**src/rtl/cond_pkg.sv**
```systemverilog
// Shared types for the condition/flag unit: condition-code encoding,
// flag bit positions and the packed {N,Z,C,V} flag record.
package cond_pkg;

   typedef enum logic [3:0] {
      EQ = 4'h0, NE = 4'h1, CS = 4'h2, CC = 4'h3,
      MI = 4'h4, PL = 4'h5, VS = 4'h6, VC = 4'h7,
      HI = 4'h8, LS = 4'h9, GE = 4'hA, LT = 4'hB,
      GT = 4'hC, LE = 4'hD, AL = 4'hE, NV = 4'hF
   } cond_e;

   localparam int FLAG_N = 3;
   localparam int FLAG_Z = 2;
   localparam int FLAG_C = 1;
   localparam int FLAG_V = 0;

   typedef struct packed {
      logic n;
      logic z;
      logic c;
      logic v;
   } flags_t;

endpackage

```
**src/rtl/cond_check.sv**
```systemverilog
// Combinational evaluation of a 4-bit condition field against the stored flags.
module cond_check
   import cond_pkg::*;
(
   input  cond_e  cond,
   input  flags_t flags,
   output logic   cond_ex
);

   always_comb begin
      cond_ex = 1'b1;
      unique case (cond)
         EQ: cond_ex = flags.z;
         NE: cond_ex = ~flags.z;
         CS: cond_ex = flags.c;
         CC: cond_ex = ~flags.c;
         MI: cond_ex = flags.n;
         PL: cond_ex = ~flags.n;
         VS: cond_ex = flags.v;
         VC: cond_ex = ~flags.v;
         HI: cond_ex = flags.c & ~flags.z;
         LS: cond_ex = ~flags.c | flags.z;
         GE: cond_ex = (flags.n == flags.v);
         LT: cond_ex = (flags.n != flags.v);
         GT: cond_ex = ~flags.z & (flags.n == flags.v);
         LE: cond_ex = flags.z | (flags.n != flags.v);
         // NV is treated as always-execute, same as AL
         AL, NV: cond_ex = 1'b1;
         default: cond_ex = 1'b1;
      endcase
   end

endmodule

```
**src/rtl/cond_flag_unit.sv**
```systemverilog
// Architectural flag register with condition-gated write strobes and a
// small LIFO of flag snapshots used around exception entry and return.
module cond_flag_unit
   import cond_pkg::*;
#(
   parameter int SAVE_DEPTH = 4
) (
   input  logic       i_CLK,
   input  logic       i_NRESET,
   input  logic [3:0] i_Cond,
   input  logic [3:0] i_ALUFlags,
   input  logic [1:0] i_FlagW,
   input  logic       i_PCS,
   input  logic       i_RegW,
   input  logic       i_MemW,
   input  logic       i_NoWrite,
   input  logic       i_Stall,
   input  logic       i_Push,
   input  logic       i_Pop,
   output logic       o_CondEx,
   output logic       o_PCSrc,
   output logic       o_RegWrite,
   output logic       o_MemWrite,
   output logic [3:0] o_Flags,
   output logic       o_StackFull,
   output logic       o_StackEmpty,
   output logic       o_StackErr
);

   localparam int CW = $clog2(SAVE_DEPTH + 1);
   localparam int IW = (SAVE_DEPTH > 1) ? $clog2(SAVE_DEPTH) : 1;

   flags_t          flags_q;
   flags_t          flags_d;
   flags_t          stack_q [SAVE_DEPTH];
   logic [CW-1:0]   count_q;
   logic            err_q;
   logic            cond_ex;

   logic            full;
   logic            empty;
   logic            do_push;
   logic            do_pop;
   logic            conflict;
   logic            push_ok;
   logic            pop_ok;
   logic            err_set;
   logic [IW-1:0]   push_idx;
   logic [IW-1:0]   pop_idx;

   cond_check u_cond_check (
      .cond    (cond_e'(i_Cond)),
      .flags   (flags_q),
      .cond_ex (cond_ex)
   );

   // Strobes are gated purely combinationally so they stay valid during a stall
   assign o_CondEx   = cond_ex;
   assign o_PCSrc    = i_PCS & cond_ex;
   assign o_RegWrite = i_RegW & cond_ex & ~i_NoWrite;
   assign o_MemWrite = i_MemW & cond_ex;

   assign full  = (count_q == CW'(SAVE_DEPTH));
   assign empty = (count_q == '0);

   assign do_push  = ~i_Stall & i_Push & ~i_Pop;
   assign do_pop   = ~i_Stall & i_Pop & ~i_Push;
   assign conflict = ~i_Stall & i_Push & i_Pop;
   assign push_ok  = do_push & ~full;
   assign pop_ok   = do_pop & ~empty;
   assign err_set  = (do_push & full) | (do_pop & empty) | conflict;

   assign push_idx = IW'(count_q);
   assign pop_idx  = IW'(count_q - CW'(1));

   always_comb begin
      flags_d = flags_q;
      if (cond_ex & i_FlagW[1]) begin
         flags_d.n = i_ALUFlags[FLAG_N];
         flags_d.z = i_ALUFlags[FLAG_Z];
      end
      if (cond_ex & i_FlagW[0]) begin
         flags_d.c = i_ALUFlags[FLAG_C];
         flags_d.v = i_ALUFlags[FLAG_V];
      end
   end

   // A successful pop takes priority over the ALU flag update
   always_ff @(posedge i_CLK) begin
      if (!i_NRESET) begin
         flags_q <= '0;
         count_q <= '0;
         err_q   <= 1'b0;
      end else begin
         if (pop_ok) begin
            flags_q <= stack_q[pop_idx];
         end else if (!i_Stall) begin
            flags_q <= flags_d;
         end
         if (push_ok) begin
            count_q <= count_q + CW'(1);
         end else if (pop_ok) begin
            count_q <= count_q - CW'(1);
         end
         if (err_set) begin
            err_q <= 1'b1;
         end
      end
   end

   // Snapshot contents need no reset; only the count qualifies them
   always_ff @(posedge i_CLK) begin
      if (i_NRESET && push_ok) begin
         stack_q[push_idx] <= flags_q;
      end
   end

   assign o_Flags      = flags_q;
   assign o_StackFull  = full;
   assign o_StackEmpty = empty;
   assign o_StackErr   = err_q;

endmodule

```
**config.mk**
```make
export PLATFORM = asap7
export DESIGN_NAME = cond_flag_unit
export DESIGN_NICKNAME = d
export VERILOG_FILES = /design/src/rtl/cond_pkg.sv /design/src/rtl/cond_check.sv /design/src/rtl/cond_flag_unit.sv
export SDC_FILE = /design/constraint.sdc
export NUM_CORES = 1
export LEC_CHECK = 0
export BUFFER_PORTS_ARGS = -buffer_cell BUFx4_ASAP7_75t_R
export CAP_MARGIN = 25
export CORE_AREA = 1.5 1.5 8 8.2
export CORNER = TC
export DETAILED_ROUTE_END_ITERATION = 8
export DIE_AREA = 0 0 9.5 9.7
export PLACE_DENSITY_LB_ADDON = 0.2
export SETUP_SLACK_MARGIN = 5.0
export SLEW_MARGIN = 20
export SYNTH_ARGS = -nofsm -noshare
export SYNTH_HDL_FRONTEND = slang
export SYNTH_SLANG_ARGS = --single-unit
```
**constraint.sdc**
```tcl
# times in ps, capacitances in fF
create_clock -name i_CLK -period 320 [get_ports i_CLK]
set_clock_uncertainty 5 [all_clocks]
set_input_delay 32 -clock i_CLK [delete_from_list [all_inputs] [get_ports i_CLK]]
set_output_delay 32 -clock i_CLK [all_outputs]
set_load 0.5 [all_outputs]
```
## After elaboration in Yosys (flattened, before gate mapping)

Memories as Yosys holds them, arrays and structs flattened.
Index checks and enable logic that the tools add are counted.

- Add/sub/neg operators: 2
- Equality and inequality tests: 19
- Reduce and logical (&&, ||, !) cells: 9
- Mux-type cells: 9
- Bitwise operators: 31

Operator list:

| operator | count |
|---|---|
| 4-bit equality test, second input constant | 8 |
| 1-bit AND | 17 |
| 4-bit by 3-bit equality test with 1-bit output, second input constant | 4 |
| 1-bit case mux with 15 select lines | 1 |
| 1-bit NOT | 10 |
| 4-bit by 2-bit equality test with 1-bit output, second input constant | 2 |
| 4-bit 2-to-1 mux | 2 |
| 3-bit 2-to-1 mux | 2 |
| 2-bit nonzero test | 3 |
| 4-bit by 1-bit equality test with 1-bit output, second input constant | 1 |
| 4-bit logical NOT | 1 |
| 2-bit 2-to-1 mux | 2 |
| 1-bit bitwise OR | 4 |
| 2-bit AND reduction | 2 |
| 3-bit by 1-bit adder with 3-bit output, second input constant | 1 |
| 3-bit equality test, second input constant | 1 |
| 3-bit logical NOT | 1 |
| 3-bit by 1-bit subtractor with 3-bit output, second input constant | 1 |
| 1-bit 2-to-1 mux | 2 |
| 2-bit by 1-bit != test with 1-bit output, second input constant | 1 |
| 2-bit OR reduction | 1 |
| 1-bit equality test | 1 |
| 1-bit logical AND | 1 |
| 1-bit != test | 1 |

- Output and inout bits: 11
- Memories kept: 1
- Logic and storage cells: 77
- Bits in writable memories: 16
- Bits in registers: 8
- Input bits: 19

Memories:

| name | words | width | read ports | clocked after Yosys merged registers in | write ports | RTL line | source |
|---|---|---|---|---|---|---|---|
| stack_q | 4 | 4 | 1 | 0 | 1 | cond_flag_unit.sv:35 | `flags_t stack_q [SAVE_DEPTH];` |

## Depth between registers and ports, before layout

Gate-level depths: netlist (run 1).

- Depth in word-level cells: 7
- Mapped depth: 9
- Depth with buffers taken out: 7

## By module

Synthesis (run 1) repeated with hierarchy kept, for this count alone.

- Cells, all modules: 176
- Area, all modules: 21.214 sq um

By module, submodules not included:

| module | area an instance (sq um) | cells an instance | instances | sequential area each (sq um) |
|---|---|---|---|---|
| cond_flag_unit | 18.371 | 149 | 1 | 6.998 |
| cond_check | 2.843 | 27 | 1 | 0.000 |

## Worst setup path before layout (run 1)

Ideal clock, no wire load.

- Kind: register -> register
- From: reg flags_q (netlist bit o_Flags[1])
- To: reg flags_q (netlist bit o_Flags[3])
- Path buffers: 1
- Clock period less this slack: 267.9 ps
- Setup slack: 52.1 ps
- Library setup time: 17.1 ps
- Stages on the path, launching flop included: 9
- Required time: 297.9 ps
- Data arrival time: 245.8 ps
- Cells stage by stage: DFFHQNx1 BUFx6f XNOR2x1 AND2x2 OA211x2 AOI211x1 AO21x1 AND4x1 AO21x2

- Word-level cells in the longest chain between the ends: 6
- Elaborated cells between the ends (all ways): 7
- Classes of those cells: mux: 1; bitwise: 4; reduce/logical: 2

Ends and longest elaborated chain:

| what | RTL line | source |
|---|---|---|
| from (decl) | cond_flag_unit.sv:33 | `flags_t flags_q;` |
| from (signal assigned) | cond_flag_unit.sv:96 | `flags_q <= stack_q[pop_idx];` |
| from (signal assigned) | cond_flag_unit.sv:98 | `flags_q <= flags_d;` |
| 1-bit NOT | cond_check.sv:16, cond_check.sv:22 |  |
| 1-bit bitwise OR | cond_check.sv:22 | `LS: cond_ex = ~flags.c \| flags.z;` |
| 1-bit case mux with 15 select lines (*) | cond_check.sv:12 | `unique case (cond)` |
| 1-bit AND (*) | cond_flag_unit.sv:78 | `if (cond_ex & i_FlagW[1]) begin` |
| 2-bit nonzero test (no line) (*) | -- |  |
| 2-bit AND reduction (no line) (*) | -- |  |

Every way passes the cells marked *; elsewhere a longest branch is shown, timed or not.
A chain may end at the register's enable or synchronous reset.

## Final worst setup path (run 1)

- From: reg flags_q (netlist bit o_Flags[0])
- To: out o_RegWrite

- Word-level cells in the longest chain between the ends: 5
- Elaborated cells between the ends (all ways): 8
- Classes of those cells: eq/ne: 2; mux: 1; bitwise: 5

Ends and longest elaborated chain:

| what | RTL line | source |
|---|---|---|
| 1-bit != test / 1-bit equality test (equally long branches) | -- |  |
| 1-bit bitwise OR / 1-bit AND (equally long branches) | cond_check.sv:26, cond_check.sv:25 |  |
| 1-bit case mux with 15 select lines (*) | cond_check.sv:12 |  |
| 1-bit AND (*) (2 in series) | cond_flag_unit.sv:60 | `assign o_RegWrite = i_RegW & cond_ex & ~i_NoWrite;` |
| to (decl) | cond_flag_unit.sv:22 | `output logic o_RegWrite,` |

Marks and branches as above.

==> results of run 1 <==
==> sequential cells by signal (all words and copies together), names as in the netlist <==
register    flops
stack_q        16
o_Flags         4
count_q         3
o_StackErr      1
==> cells in the mapped netlist <==
library cell	n
BUFx6f_ASAP7_75t_R	3
XNOR2x1_ASAP7_75t_R	3
INVx2_ASAP7_75t_R	2
OR4x1_ASAP7_75t_R	1
BUFx3_ASAP7_75t_R	6
XOR2x2_ASAP7_75t_R	1
NOR2x1_ASAP7_75t_R	1
BUFx2_ASAP7_75t_R	4
INVx1_ASAP7_75t_R	28
AND3x1_ASAP7_75t_R	9
OR2x2_ASAP7_75t_R	2
DFFHQNx1_ASAP7_75t_R	24
NAND3x1_ASAP7_75t_R	1
OA21x2_ASAP7_75t_R	17
AND5x2_ASAP7_75t_R	1
XNOR2x2_ASAP7_75t_R	1
NAND2x1_ASAP7_75t_R	29
OR3x1_ASAP7_75t_R	7
AND3x2_ASAP7_75t_R	2
AOI211x1_ASAP7_75t_R	1
AND4x1_ASAP7_75t_R	6
AO21x2_ASAP7_75t_R	5
BUFx4f_ASAP7_75t_R	1
AOI21x1_ASAP7_75t_R	6
OAI21x1_ASAP7_75t_R	1
AO21x1_ASAP7_75t_R	6
OA211x2_ASAP7_75t_R	17
AND2x2_ASAP7_75t_R	11
==> metrics by stage <==
step / setup slack [ps] / instances
after global routing: -34.4 / 277
after CTS: -24.5 / 275
final: -24.9 / 277
after floorplan: 52.1 / 196
after global placement: 28.4 / 266
after detailed placement: 23.8 / 266
==> worst max-delay path: stages, from the launching register on <==
cell                  delay, ps
DFFHQNx1_ASAP7_75t_R         67
BUFx3_ASAP7_75t_R            27
XNOR2x1_ASAP7_75t_R          22
OR4x1_ASAP7_75t_R            38
AO21x1_ASAP7_75t_R           27
NAND3x1_ASAP7_75t_R          23
AND3x2_ASAP7_75t_R           35
BUFx6f_ASAP7_75t_R           16
==> routing by layer <==
metal / vias up / GRT usage / wire length [um]
M1: 711 / - / -
M2: 914 / 0.129 / 165
M3: 79 / 0.132 / 242
M4: 25 / 0.0166 / 29
M5: 0 / 0.0204 / 16
M6: 0 / 0 / 0
M7: - / 0 / 0
==> power by group through the flow <==
stage | Sequential, mW | Combinational [mW] | Clock, mW
final | 0.121 | 0.0810 | 0.0393
after floorplan | 0.124 | 0.0599 | 0
after global placement | 0.125 | 0.0742 | 0
after global routing | 0.122 | 0.0842 | 0.0425
after CTS | 0.121 | 0.0790 | 0.0398
after detailed placement | 0.126 | 0.0752 | 0
==> worst paths after layout <==
| kind | from | to | slack (ps) | depth (start not counted) |
|---|---|---|---|---|
| setup reg to reg | o_Flags[1] | o_Flags[0] | 27 | 8 |
| hold / removal | i_NRESET | count_q[2] | 3 | 2 |
| hold reg to reg | stack_q[3][3] | stack_q[3][3] | 47 | 1 |
| setup / recovery | o_Flags[0] | o_RegWrite | -25 | 7 |
==> repair_timing <==
action,CTS,global route
setup buffers,5,2
endpoints found under the setup margin,4,4
gates resized for setup,6,2
pin swaps,8,7
==> cells by family (layout without fill, tap and decap cells) <==
family	Yosys count	count (layout)	synth area share
simple gates	70	70	0.286
buf+inv	44	77	0.119
compound gates	53	53	0.252
xor+xnor	5	5	0.0370
flops	24	24	0.307
==> final cells by class <==
cell class	count	area [um2]
flip-flops and latches	24	7.00
well taps	48	1.40
clock inverters	1	0.0729
clock buffers	3	0.219
repair buffers	43	4.36
inverters	30	1.34
fillers	223	14.5
multi-input cells	128	13.1
==> results.txt, run 1 <==
----------------------------------------------------
[Run status]
  Outcome ... finished with violations
  Violated checks ... negative setup slack

[Die]
  Die boundary height ... ~9.7 um
  Die area ... 92.2 um2
  Number of top-level pins ... 30
  Number of rows created at floorplan ... 24
  Starting utilization of the core area ... 0.544
  Die outline width ... between 9 and 10 um
  Placeable Area ... 42.0 um2

[Placed design]
  Placed inst area ... 26.4 um2
  Gpl congestion ... 0.537
  Number of input and output port buffers inserted ... 29
  Sum of net half-perimeters after detailed placement ... 353 um

[Global route]
  Wire length of the first global-routing pass ... 744 um
  Maximum number of pins on one net before global-route repair ... 25
  Tot GR Track Use ... 0.0620
  Total congestion overflow after global routing ... 0
  Via count of the first global-routing pass ... 1724

[STA]
  F_max ... 2900 MHz
  Setup repair after global routing missed its margin ... yes
  Total negative slack for setup checks ... -72.0 ps
  Post-layout min period ... between 300 and 400 ps
  Final setup violation count ... 4
  Final cycle utilization of the critical path ... 1.08
  Worst slew pin tran ... 73.3 ps
  Total count of max-transition violations in the final report ... 0
  Worst path setup slack after routing ... -24.9 ps
  Relative max-transition margin ... 0.771
  Final-layout worst hold slack ... about 3.3 ps
  Number of hold-slack violations in the final timing report ... 0

[Route]
  Wire length after detailed routing ... 454 um
  Detailed Route Iter0 Violations ... 31
  Post-DRT Antenna Nets ... 0
  Number of optimization iterations in the first detailed-route pass ... 4
  Vias per std cell ... 6.24
  Per-cell routed wire length ... between 1.5 and 2 um
  Remaining design rule violation count ... 0
  Vias ... about 1700

[Power]
  Sw Share ... 0.290
  Total power divided by cell area ... 8780 nW/um2
  Flop pwr share ... 0.502
  Standby leakage power ... 27.4 nW
  Total Power ... 0.242 mW
  Switching power summed over all nets ... 0.0700 mW
  Fraction of power consumed by combinational cells ... 0.335
  Clock share of power ... 0.163
  IR drop worst, VDD ... 0.00210 V
  Internal power of the cells ... 0.172 mW

[Layout]
  Final net count ... 249
  Leading cell type in the layout, fill and taps excluded ... NAND2x1_ASAP7_75t_R
  Final core utilization ... 0.655
  Area of all placed cells without fillers ... 27.5 um2
  Share of layout cells above drive strength 1 ... 0.463
  Most frequent cells in the layout ... NAND2x1_ASAP7_75t_R (29), INVx1_ASAP7_75t_R (28), BUFx4_ASAP7_75t_R (25)
  Count of inserted antenna diode cells ... 0
  Synthesis-to-layout area growth ... 20.5%

[Critical path]
  CP Data Arrival Time ... 308 ps
  Endpoint type of the worst setup path ... primary output
  Crit-path max FO ... 4
  Critical path class ... reg -> out
  Req. time, crit path ... 283 ps
  Critical Path Source Type ... flip-flop

[Logic synthesis]
  Instance count of the mapped netlist ... between 150 and 200
  Synthesized flop and latch total ... 24
  Share of synthesized area occupied by flip-flops and latches ... 0.307
  Largest area contributor in the netlist ... DFFHQNx1_ASAP7_75t_R
  Top post-synthesis cells by area ... DFFHQNx1_ASAP7_75t_R (31%), NAND2x1_ASAP7_75t_R (11%), OA211x2_ASAP7_75t_R (8.7%), OA21x2_ASAP7_75t_R (7.6%), INVx1_ASAP7_75t_R (5.4%)
  Mapped Area ... 22.8 um2
  Number of distinct library cells after synthesis ... 28
  Avg Cell Area, Syn ... between 0.1 and 0.15 um2
  Yosys warnings ... 1
  Area share of the largest cell type after synthesis ... 0.307
  Number of nets in the synthesized netlist ... 215

[Clock network]
  Root buffer cell ... BUFx2_ASAP7_75t_R
  TritonCTS clock tree ... built
  TritonCTS Sinks ... 24
  Total CTS buffers ... 3
  Number of buffers inserted by hold repair at cts ... 0
  Maximum number of buffers from clock root to sink ... 2
  Deepest level of the CTS H-tree ... 1
  Clock latency on the worst-skew pair ... 51 ps
  Clock transition at the register clock pins on the worst setup and hold paths after CTS ... approximately 43 ps

[Run]
  Max capacitance violation total ... 0

[Hold path]
  Hold/Removal Path Class ... in -> reg

----------------------------------------------------
Note: power is estimated with default switching activity, not from simulation.
==> inputs of run 2 (changes only) <==
--- a/config.mk
+++ b/config.mk
@@ -7,11 +7,12 @@
 export LEC_CHECK = 0
 export BUFFER_PORTS_ARGS = -buffer_cell BUFx4_ASAP7_75t_R
 export CAP_MARGIN = 25
-export CORE_AREA = 1.5 1.5 8 8.2
+export CORE_AREA = 1 1 7.5 7.7
 export CORNER = TC
 export DETAILED_ROUTE_END_ITERATION = 8
-export DIE_AREA = 0 0 9.5 9.7
+export DIE_AREA = 0 0 8.5 8.7
 export PLACE_DENSITY_LB_ADDON = 0.2
+export RECOVER_POWER = 25
 export SETUP_SLACK_MARGIN = 5.0
 export SLEW_MARGIN = 20
 export SYNTH_ARGS = -nofsm -noshare
==> results.txt, run 2 (same netlist as run 1, synthesis figures left out) <==
----------------------------------------------------
[Critical path]
  Ordered list of cells on the worst path ... BUFx3 > XNOR2x1 > OR4x1 > AO21x1 > NAND3x1 > AND3x2 > BUFx6f
  CP max stage delay ... around 68 ps
  Critical Path Source Type ... flip-flop
  Critical path class ... reg -> out
  Endpoint type of the worst setup path ... primary output
  Max stage delay cell, worst path ... DFFHQNx1_ASAP7_75t_R
  CP Data Arrival Time ... slightly above 300 ps
  Crit-path max FO ... 4
  Req. time, crit path ... ~280 ps

[Route]
  Post-DRT Antenna Nets ... 0
  Vias per std cell ... roughly 6.4
  M2 WL ... 164 um
  Routed length on M4 ... 34 um
  Detailed Route Iter0 Violations ... 44
  Wire length after detailed routing ... 443 um
  Remaining design rule violation count ... 0
  Number of optimization iterations in the first detailed-route pass ... 4
  M3 wire length ... 226 um
  DR top layer ... M5
  Vias ... approximately 1800
  Per-cell routed wire length ... 1.58 um

[Power]
  Standby leakage power ... about 28 nW
  Internal power of the cells ... 0.173 mW
  Switching power summed over all nets ... approximately 0.071 mW
  Clock share of power ... 0.165
  Sw Share ... 0.291
  IR drop worst, VDD ... around 0.0024 V
  Flop pwr share ... 0.499
  Total power divided by cell area ... 8760 nW/um2
  Fraction of power consumed by combinational cells ... 0.336

[Die]
  Die outline width ... 8.50 um
  Die boundary height ... between 8 and 9 um
  Starting utilization of the core area ... 0.548
  Placeable Area ... ~42 um2
  Die area ... 74.0 um2
  Number of rows created at floorplan ... 24
  Number of top-level pins ... 30

[Run status]
  Violated checks ... negative setup slack
  Outcome ... finished with violations

[STA]
  Setup repair after global routing missed its margin ... yes
  Final setup violation count ... 4
  F_max ... 2920 MHz
  Post-layout min period ... 343 ps
  Final cycle utilization of the critical path ... 1.07
  Number of hold-slack violations in the final timing report ... 0
  Total count of max-transition violations in the final report ... 0
  Worst slew pin tran ... 96.7 ps
  Worst path setup slack after routing ... -22.7 ps
  Relative max-transition margin ... 0.698
  Total negative slack for setup checks ... -62.7 ps

[Global route]
  Wire length of the first global-routing pass ... 715 um
  Maximum number of pins on one net before global-route repair ... 25
  Via count of the first global-routing pass ... 1619
  Total congestion overflow after global routing ... 0
  Tot GR Track Use ... 0.0759

[Layout]
  Share of layout cells above drive strength 1 ... 0.476
  Synthesis-to-layout area growth ... 21.9%
  Final core utilization ... 0.668
  Fill cell total of the finished layout ... approximately 230
  Count of inserted antenna diode cells ... 0
  Number of flip-flops in the largest register ... 16
  Final net count ... about 250
  Top reg by flops ... stack_q
  Most frequent cells in the layout ... INVx1_ASAP7_75t_R (29), NAND2x1_ASAP7_75t_R (29), BUFx4_ASAP7_75t_R (25)

[Run]
  Max capacitance violation total ... 0

[Clock network]
  Root buffer cell ... BUFx2_ASAP7_75t_R
  Total CTS buffers ... 3
  Clock transition at the register clock pins on the worst setup and hold paths after CTS ... 45 ps
  TritonCTS clock tree ... built
  Deepest level of the CTS H-tree ... 1
  Maximum number of buffers from clock root to sink ... 2
  TritonCTS Sinks ... 24
  Clock latency on the worst-skew pair ... 51 ps

[Placed design]
  Gpl congestion ... 0.502
  Sum of net half-perimeters after detailed placement ... roughly 340 um
  Number of input and output port buffers inserted ... 29

[Hold path]
  Hold/Removal Path Class ... in -> reg

----------------------------------------------------
==> run 2: per-layer routing <==
metal	global-route usage	up-vias
M4	0.0181	24
M2	0.173	949
M1	-	718
M3	0.152	98
M6	0	0
M7	0	-
M5	0.0249	0
==> run 2: worst paths after layout <==
| kind | startpoint | endpoint | slack [ps] | cells after the start |
|---|---|---|---|---|
| max | o_Flags[0] | o_RegWrite | -23 | 7 |
| min | i_NRESET | count_q[2] | 3 | 2 |
| max reg2reg | o_Flags[1] | o_Flags[0] | 14 | 9 |
| min reg2reg | stack_q[3][0] | stack_q[3][0] | 47 | 1 |
==> run 2: power groups by stage <==
stage	Clock, mW	Sequential [mW]	Combinational [mW]
detailed placement	0	0.126	0.0742
CTS	0.0403	0.122	0.0783
floorplan	0	0.124	0.0599
finish	0.0402	0.122	0.0820
global route	0.0433	0.123	0.0855
global placement	0	0.126	0.0734
==> run 2: what timing repair did <==
item                       CTS  global route
setup endpoints to repair    4             4
setup buffers                6             6
gates resized for setup      6             4
pin swaps                    8            12
hold buffers                 0             0
==> run 2: per-stage QoR <==
step / cell area (um2) / power [mW] / setup slack [ps] / std cells / hold slack [ps]
global route: 27.8 / 0.251 / -32.3 / 281 / 1.55
detailed placement: 26.3 / 0.200 / 22.9 / 265 / 48.7
finish: 27.8 / 0.244 / -22.7 / 281 / 3.49
CTS: 27.3 / 0.240 / -25.7 / 275 / 3.31
global placement: 26.3 / 0.199 / 28.0 / 265 / 48.7
floorplan: 22.8 / 0.184 / 52.1 / 196 / 47.1
==> run 2: worst max-delay path: cells and delay by family, from the launching register on <==
family / cells / cell delay, ps
XOR/XNOR: 1 / 23
flip-flops: 1 / 68
AO/OA/AOI/OAI: 1 / 28
AND/OR/NAND/NOR: 3 / 92
buffers and inverters: 2 / 43
==> run 2: final cells by class <==
| class | instances | area (um2) | share of cell area |
|---|---|---|---|
| clock buffer | 3 | 0.219 | 0.00786 |
| clock inverter | 1 | 0.0729 | 0.00262 |
| inverter | 30 | 1.33 | 0.0477 |
| multi-input combinational | 128 | 13.2 | 0.473 |
| sequential | 24 | 7.00 | 0.251 |
| tap | 48 | 1.40 | 0.0503 |
| timing repair buffer | 47 | 4.67 | 0.168 |
==> inputs of run 3 (changes only) <==
--- a/config.mk
+++ b/config.mk
@@ -5,14 +5,15 @@
 export SDC_FILE = /design/constraint.sdc
 export NUM_CORES = 1
 export LEC_CHECK = 0
+export ABC_AREA = 1
 export BUFFER_PORTS_ARGS = -buffer_cell BUFx4_ASAP7_75t_R
 export CAP_MARGIN = 25
-export CORE_AREA = 1 1 7.5 7.7
+export CORE_AREA = 1 1 8 8.2
 export CORNER = TC
 export DETAILED_ROUTE_END_ITERATION = 8
-export DIE_AREA = 0 0 8.5 8.7
+export DIE_AREA = 0 0 9 9.2
 export PLACE_DENSITY_LB_ADDON = 0.2
-export RECOVER_POWER = 25
+export RECOVER_POWER = 50
 export SETUP_SLACK_MARGIN = 5.0
 export SLEW_MARGIN = 20
 export SYNTH_ARGS = -nofsm -noshare
==> results.txt, run 3 <==
----------------------------------------------------
[STA]
  Post-layout min period ... 338 ps
  Final setup violation count ... 4
  Total negative slack for setup checks ... -62.1 ps
  Relative max-transition margin ... 0.732
  Worst slew pin tran ... 85.7 ps
  F_max ... 2960 MHz
  Final cycle utilization of the critical path ... 1.06
  Total count of max-transition violations in the final report ... 0
  Worst path setup slack after routing ... -18.2 ps
  Setup repair after global routing missed its margin ... yes
  Number of hold-slack violations in the final timing report ... 0

[Power]
  IR drop worst, VDD ... 0.00183 V
  Internal power of the cells ... 0.141 mW
  Sw Share ... 0.326
  Fraction of power consumed by combinational cells ... 0.339
  Total Power ... 0.209 mW
  Standby leakage power ... roughly 29 nW
  Total power divided by cell area ... 6580 nW/um2
  Switching power summed over all nets ... 0.0683 mW
  Flop pwr share ... 0.475
  Clock share of power ... 0.186

[Critical path]
  Cell family with the largest share of critical-path delay ... simple AND/OR/NAND/NOR gates
  Max stage delay cell, worst path ... DFFHQNx1_ASAP7_75t_R
  Crit-path max FO ... 4
  Critical Path Source Type ... flip-flop
  Destination of the worst register-to-register timing path ... stack_q[1][0]
  CP max stage delay ... between 70 and 80 ps
  Reg-to-reg setup timing slack ... 37 ps
  Critical path class ... reg -> out
  CP Data Arrival Time ... 301 ps
  Startpoint of the most critical setup path ... o_Flags[3]
  Endpoint type of the worst setup path ... primary output
  Req. time, crit path ... 283 ps
  Crit path buffers/inverters ... 2
  Launch point of the worst reg-to-reg path ... count_q[2]
  Ordered list of cells on the worst path ... BUFx3 > XOR2x2 > NOR2x1 > OAI21x1 > NAND2x1 > NOR2x2 > NAND2x2 > AND3x4 > BUFx6f
  Worst-case reg-to-reg path depth ... 7

[Layout]
  Share of layout cells above drive strength 1 ... 0.288
  Top reg by flops ... stack_q
  Final net count ... ~290
  Area of all placed cells without fillers ... 31.8 um2
  Non-filler cells in the finished layout ... 323
  Number of flip-flops in the largest register ... 16
  Fill cell total of the finished layout ... 290
  Multi-input gate area in the final layout ... 16.3 um2
  Most frequent cells in the layout ... INVx1_ASAP7_75t_R (39), NAND2x1_ASAP7_75t_R (32), OAI21x1_ASAP7_75t_R (32)
  Leading cell type in the layout, fill and taps excluded ... INVx1_ASAP7_75t_R
  Sequential Area ... 7.00 um2
  Count of inserted antenna diode cells ... 0
  Synthesis-to-layout area growth ... 17.7%

[Clock network]
  TritonCTS clock tree ... built
  Maximum number of buffers from clock root to sink ... 2
  Total CTS buffers ... 3
  Clock transition at the register clock pins on the worst setup and hold paths after CTS ... roughly 42 ps
  TritonCTS Sinks ... 24
  Deepest level of the CTS H-tree ... 1
  Clock latency on the worst-skew pair ... 50 ps
  Root buffer cell ... BUFx2_ASAP7_75t_R

[Logic synthesis]
  Top post-synthesis cells by area ... DFFHQNx1_ASAP7_75t_R (26%), OAI21x1_ASAP7_75t_R (14%), NAND2x1_ASAP7_75t_R (10%), NOR2x1_ASAP7_75t_R (6.5%), INVx1_ASAP7_75t_R (6.3%)
  Number of distinct library cells after synthesis ... 26
  Avg Cell Area, Syn ... between 0.1 and 0.15 um2
  Library cell with the highest instance count after synthesis ... INVx1_ASAP7_75t_R
  Yosys warnings ... 1
  Share of synthesized area occupied by flip-flops and latches ... 0.259
  Largest area contributor in the netlist ... DFFHQNx1_ASAP7_75t_R
  Synthesized flop and latch total ... 24
  Mapped Area ... 27.0 um2
  Area share of the largest cell type after synthesis ... 0.259
  Most used standard cells in the synthesized netlist ... INVx1_ASAP7_75t_R (39), NAND2x1_ASAP7_75t_R (32), OAI21x1_ASAP7_75t_R (32)
  Proportion of synthesized flip-flops having asynchronous set or reset ... 0
  Post-synth top flop ... DFFHQNx1_ASAP7_75t_R
  Number of nets in the synthesized netlist ... approximately 260
  Instance count of the mapped netlist ... about 240

[Placed design]
  DP Cell Count ... 310
  Placed inst area ... 30.5 um2
  Sum of net half-perimeters after detailed placement ... 371 um
  Gpl congestion ... between 0.5 and 0.6
  Number of input and output port buffers inserted ... 29

[Die]
  Die area ... just over 80 um2
  Number of rows created at floorplan ... 26
  Number of top-level pins ... 30
  Die boundary height ... between 9 and 10 um
  Starting utilization of the core area ... 0.552
  Die outline width ... 9 um
  Placeable Area ... between 40 and 50 um2

[Hold path]
  Terminating pin of the worst hold path ... o_Flags[2]
  Worst Hold Launch ... i_ALUFlags[2]
  Cell depth of the worst hold path ... 4
  Hold/Removal Path Class ... in -> reg

[Route]
  Per-cell routed wire length ... between 1 and 1.5 um
  Wire length after detailed routing ... 449 um
  M3 wire length ... 200 um
  Vias per std cell ... 5.92
  Detailed Route Iter0 Violations ... 29
  Remaining design rule violation count ... 0
  Vias ... 1913
  Post-DRT Antenna Nets ... 0
  Routed length on M4 ... 46 um
  Number of optimization iterations in the first detailed-route pass ... 3
  M2 WL ... between 150 and 200 um

[Run]
  Max capacitance violation total ... 0

[Global route]
  Total congestion overflow after global routing ... 0
  Via count of the first global-routing pass ... 1739
  Wire length of the first global-routing pass ... 747 um
  Tot GR Track Use ... 0.0683
  Maximum number of pins on one net before global-route repair ... 15

[Run status]
  Violated checks ... negative setup slack
  Outcome ... finished with violations

----------------------------------------------------
## run 3: kinds of logic after synthesis
| logic type | after synthesis | share of synthesized area |
|---|---|---|
| buffers and inverters | 60 | 0.139 |
| and+or+nand+nor | 80 | 0.292 |
| AOI/OAI and AO/OA | 70 | 0.299 |
| DFF | 24 | 0.259 |
| xor gates and xnor gates | 2 | 0.0119 |
## run 3: stage by stage
stage                     worst slack (ps)  hold slack (ps)   util
after global routing                 -26.9             15.3  0.650
after CTS                            -19.4             16.4  0.651
after detailed placement              15.1             61.5  0.624
after global placement                18.9             61.1  0.624
final                                -18.2             16.8  0.650
after floorplan                       45.9             30.1      -
## run 3: worst register-to-register path, stage delays in order (launching register included)
cell	delay [ps]
DFFHQNx1_ASAP7_75t_R	66
INVx1_ASAP7_75t_R	26
AO21x1_ASAP7_75t_R	30
NOR3x1_ASAP7_75t_R	25
NAND2x1_ASAP7_75t_R	29
OR3x1_ASAP7_75t_R	53
NAND2x1_ASAP7_75t_R	23
OAI21x1_ASAP7_75t_R	11
## run 3: area by class of cell
| cell class | instances | share of cell area |
|---|---|---|
| clock buffers | 3 | 0.00688 |
| clock inverters | 1 | 0.00229 |
| inverters | 46 | 0.0683 |
| multi-input cells | 152 | 0.513 |
| flip-flops and latches | 24 | 0.220 |
| well taps | 52 | 0.0477 |
| repair buffers | 45 | 0.141 |
## run 3: repair_timing
| action | 4_1_cts | 5_1_grt |
|---|---|---|
| resized for setup | 9 | 0 |
| setup buffers | 8 | 0 |
| hold buffers | 1 | 0 |
| setup endpoints to repair | 4 | 4 |
| hold endpoints to repair | 1 | 0 |
| pin swaps | 10 | 5 |
## run 3: worst max path at each step
stage / to / slack, ps / depth (start not counted)
6_report: o_RegWrite / -18 / 9
5_1_grt: o_RegWrite / -27 / 9
4_1_cts: o_RegWrite / -19 / 9
3_5_place_dp: o_RegWrite / 15 / 9
3_3_place_gp: o_RegWrite / 19 / 9
2_1_floorplan: o_RegWrite / 46 / 9
## run 3: metal layers
layer / part of all wire / vias to the layer above / track usage
M4: 0.10 / 10 / 0.0240
M6: 0 / 0 / 0
M7: 0 / - / 0
M1: - / 818 / -
M3: 0.45 / 79 / 0.124
M2: 0.44 / 1006 / 0.175
M5: 0.013 / 0 / 0.0107
## run 3: power by group through the flow
stage                     Sequential (mW)  Combinational (mW)  Clock, mW
after floorplan                     0.102              0.0520          0
after global placement              0.104              0.0645          0
after detailed placement            0.104              0.0648          0
after CTS                          0.0994              0.0714     0.0395
after global routing               0.0996              0.0744     0.0422
final                              0.0994              0.0710     0.0389
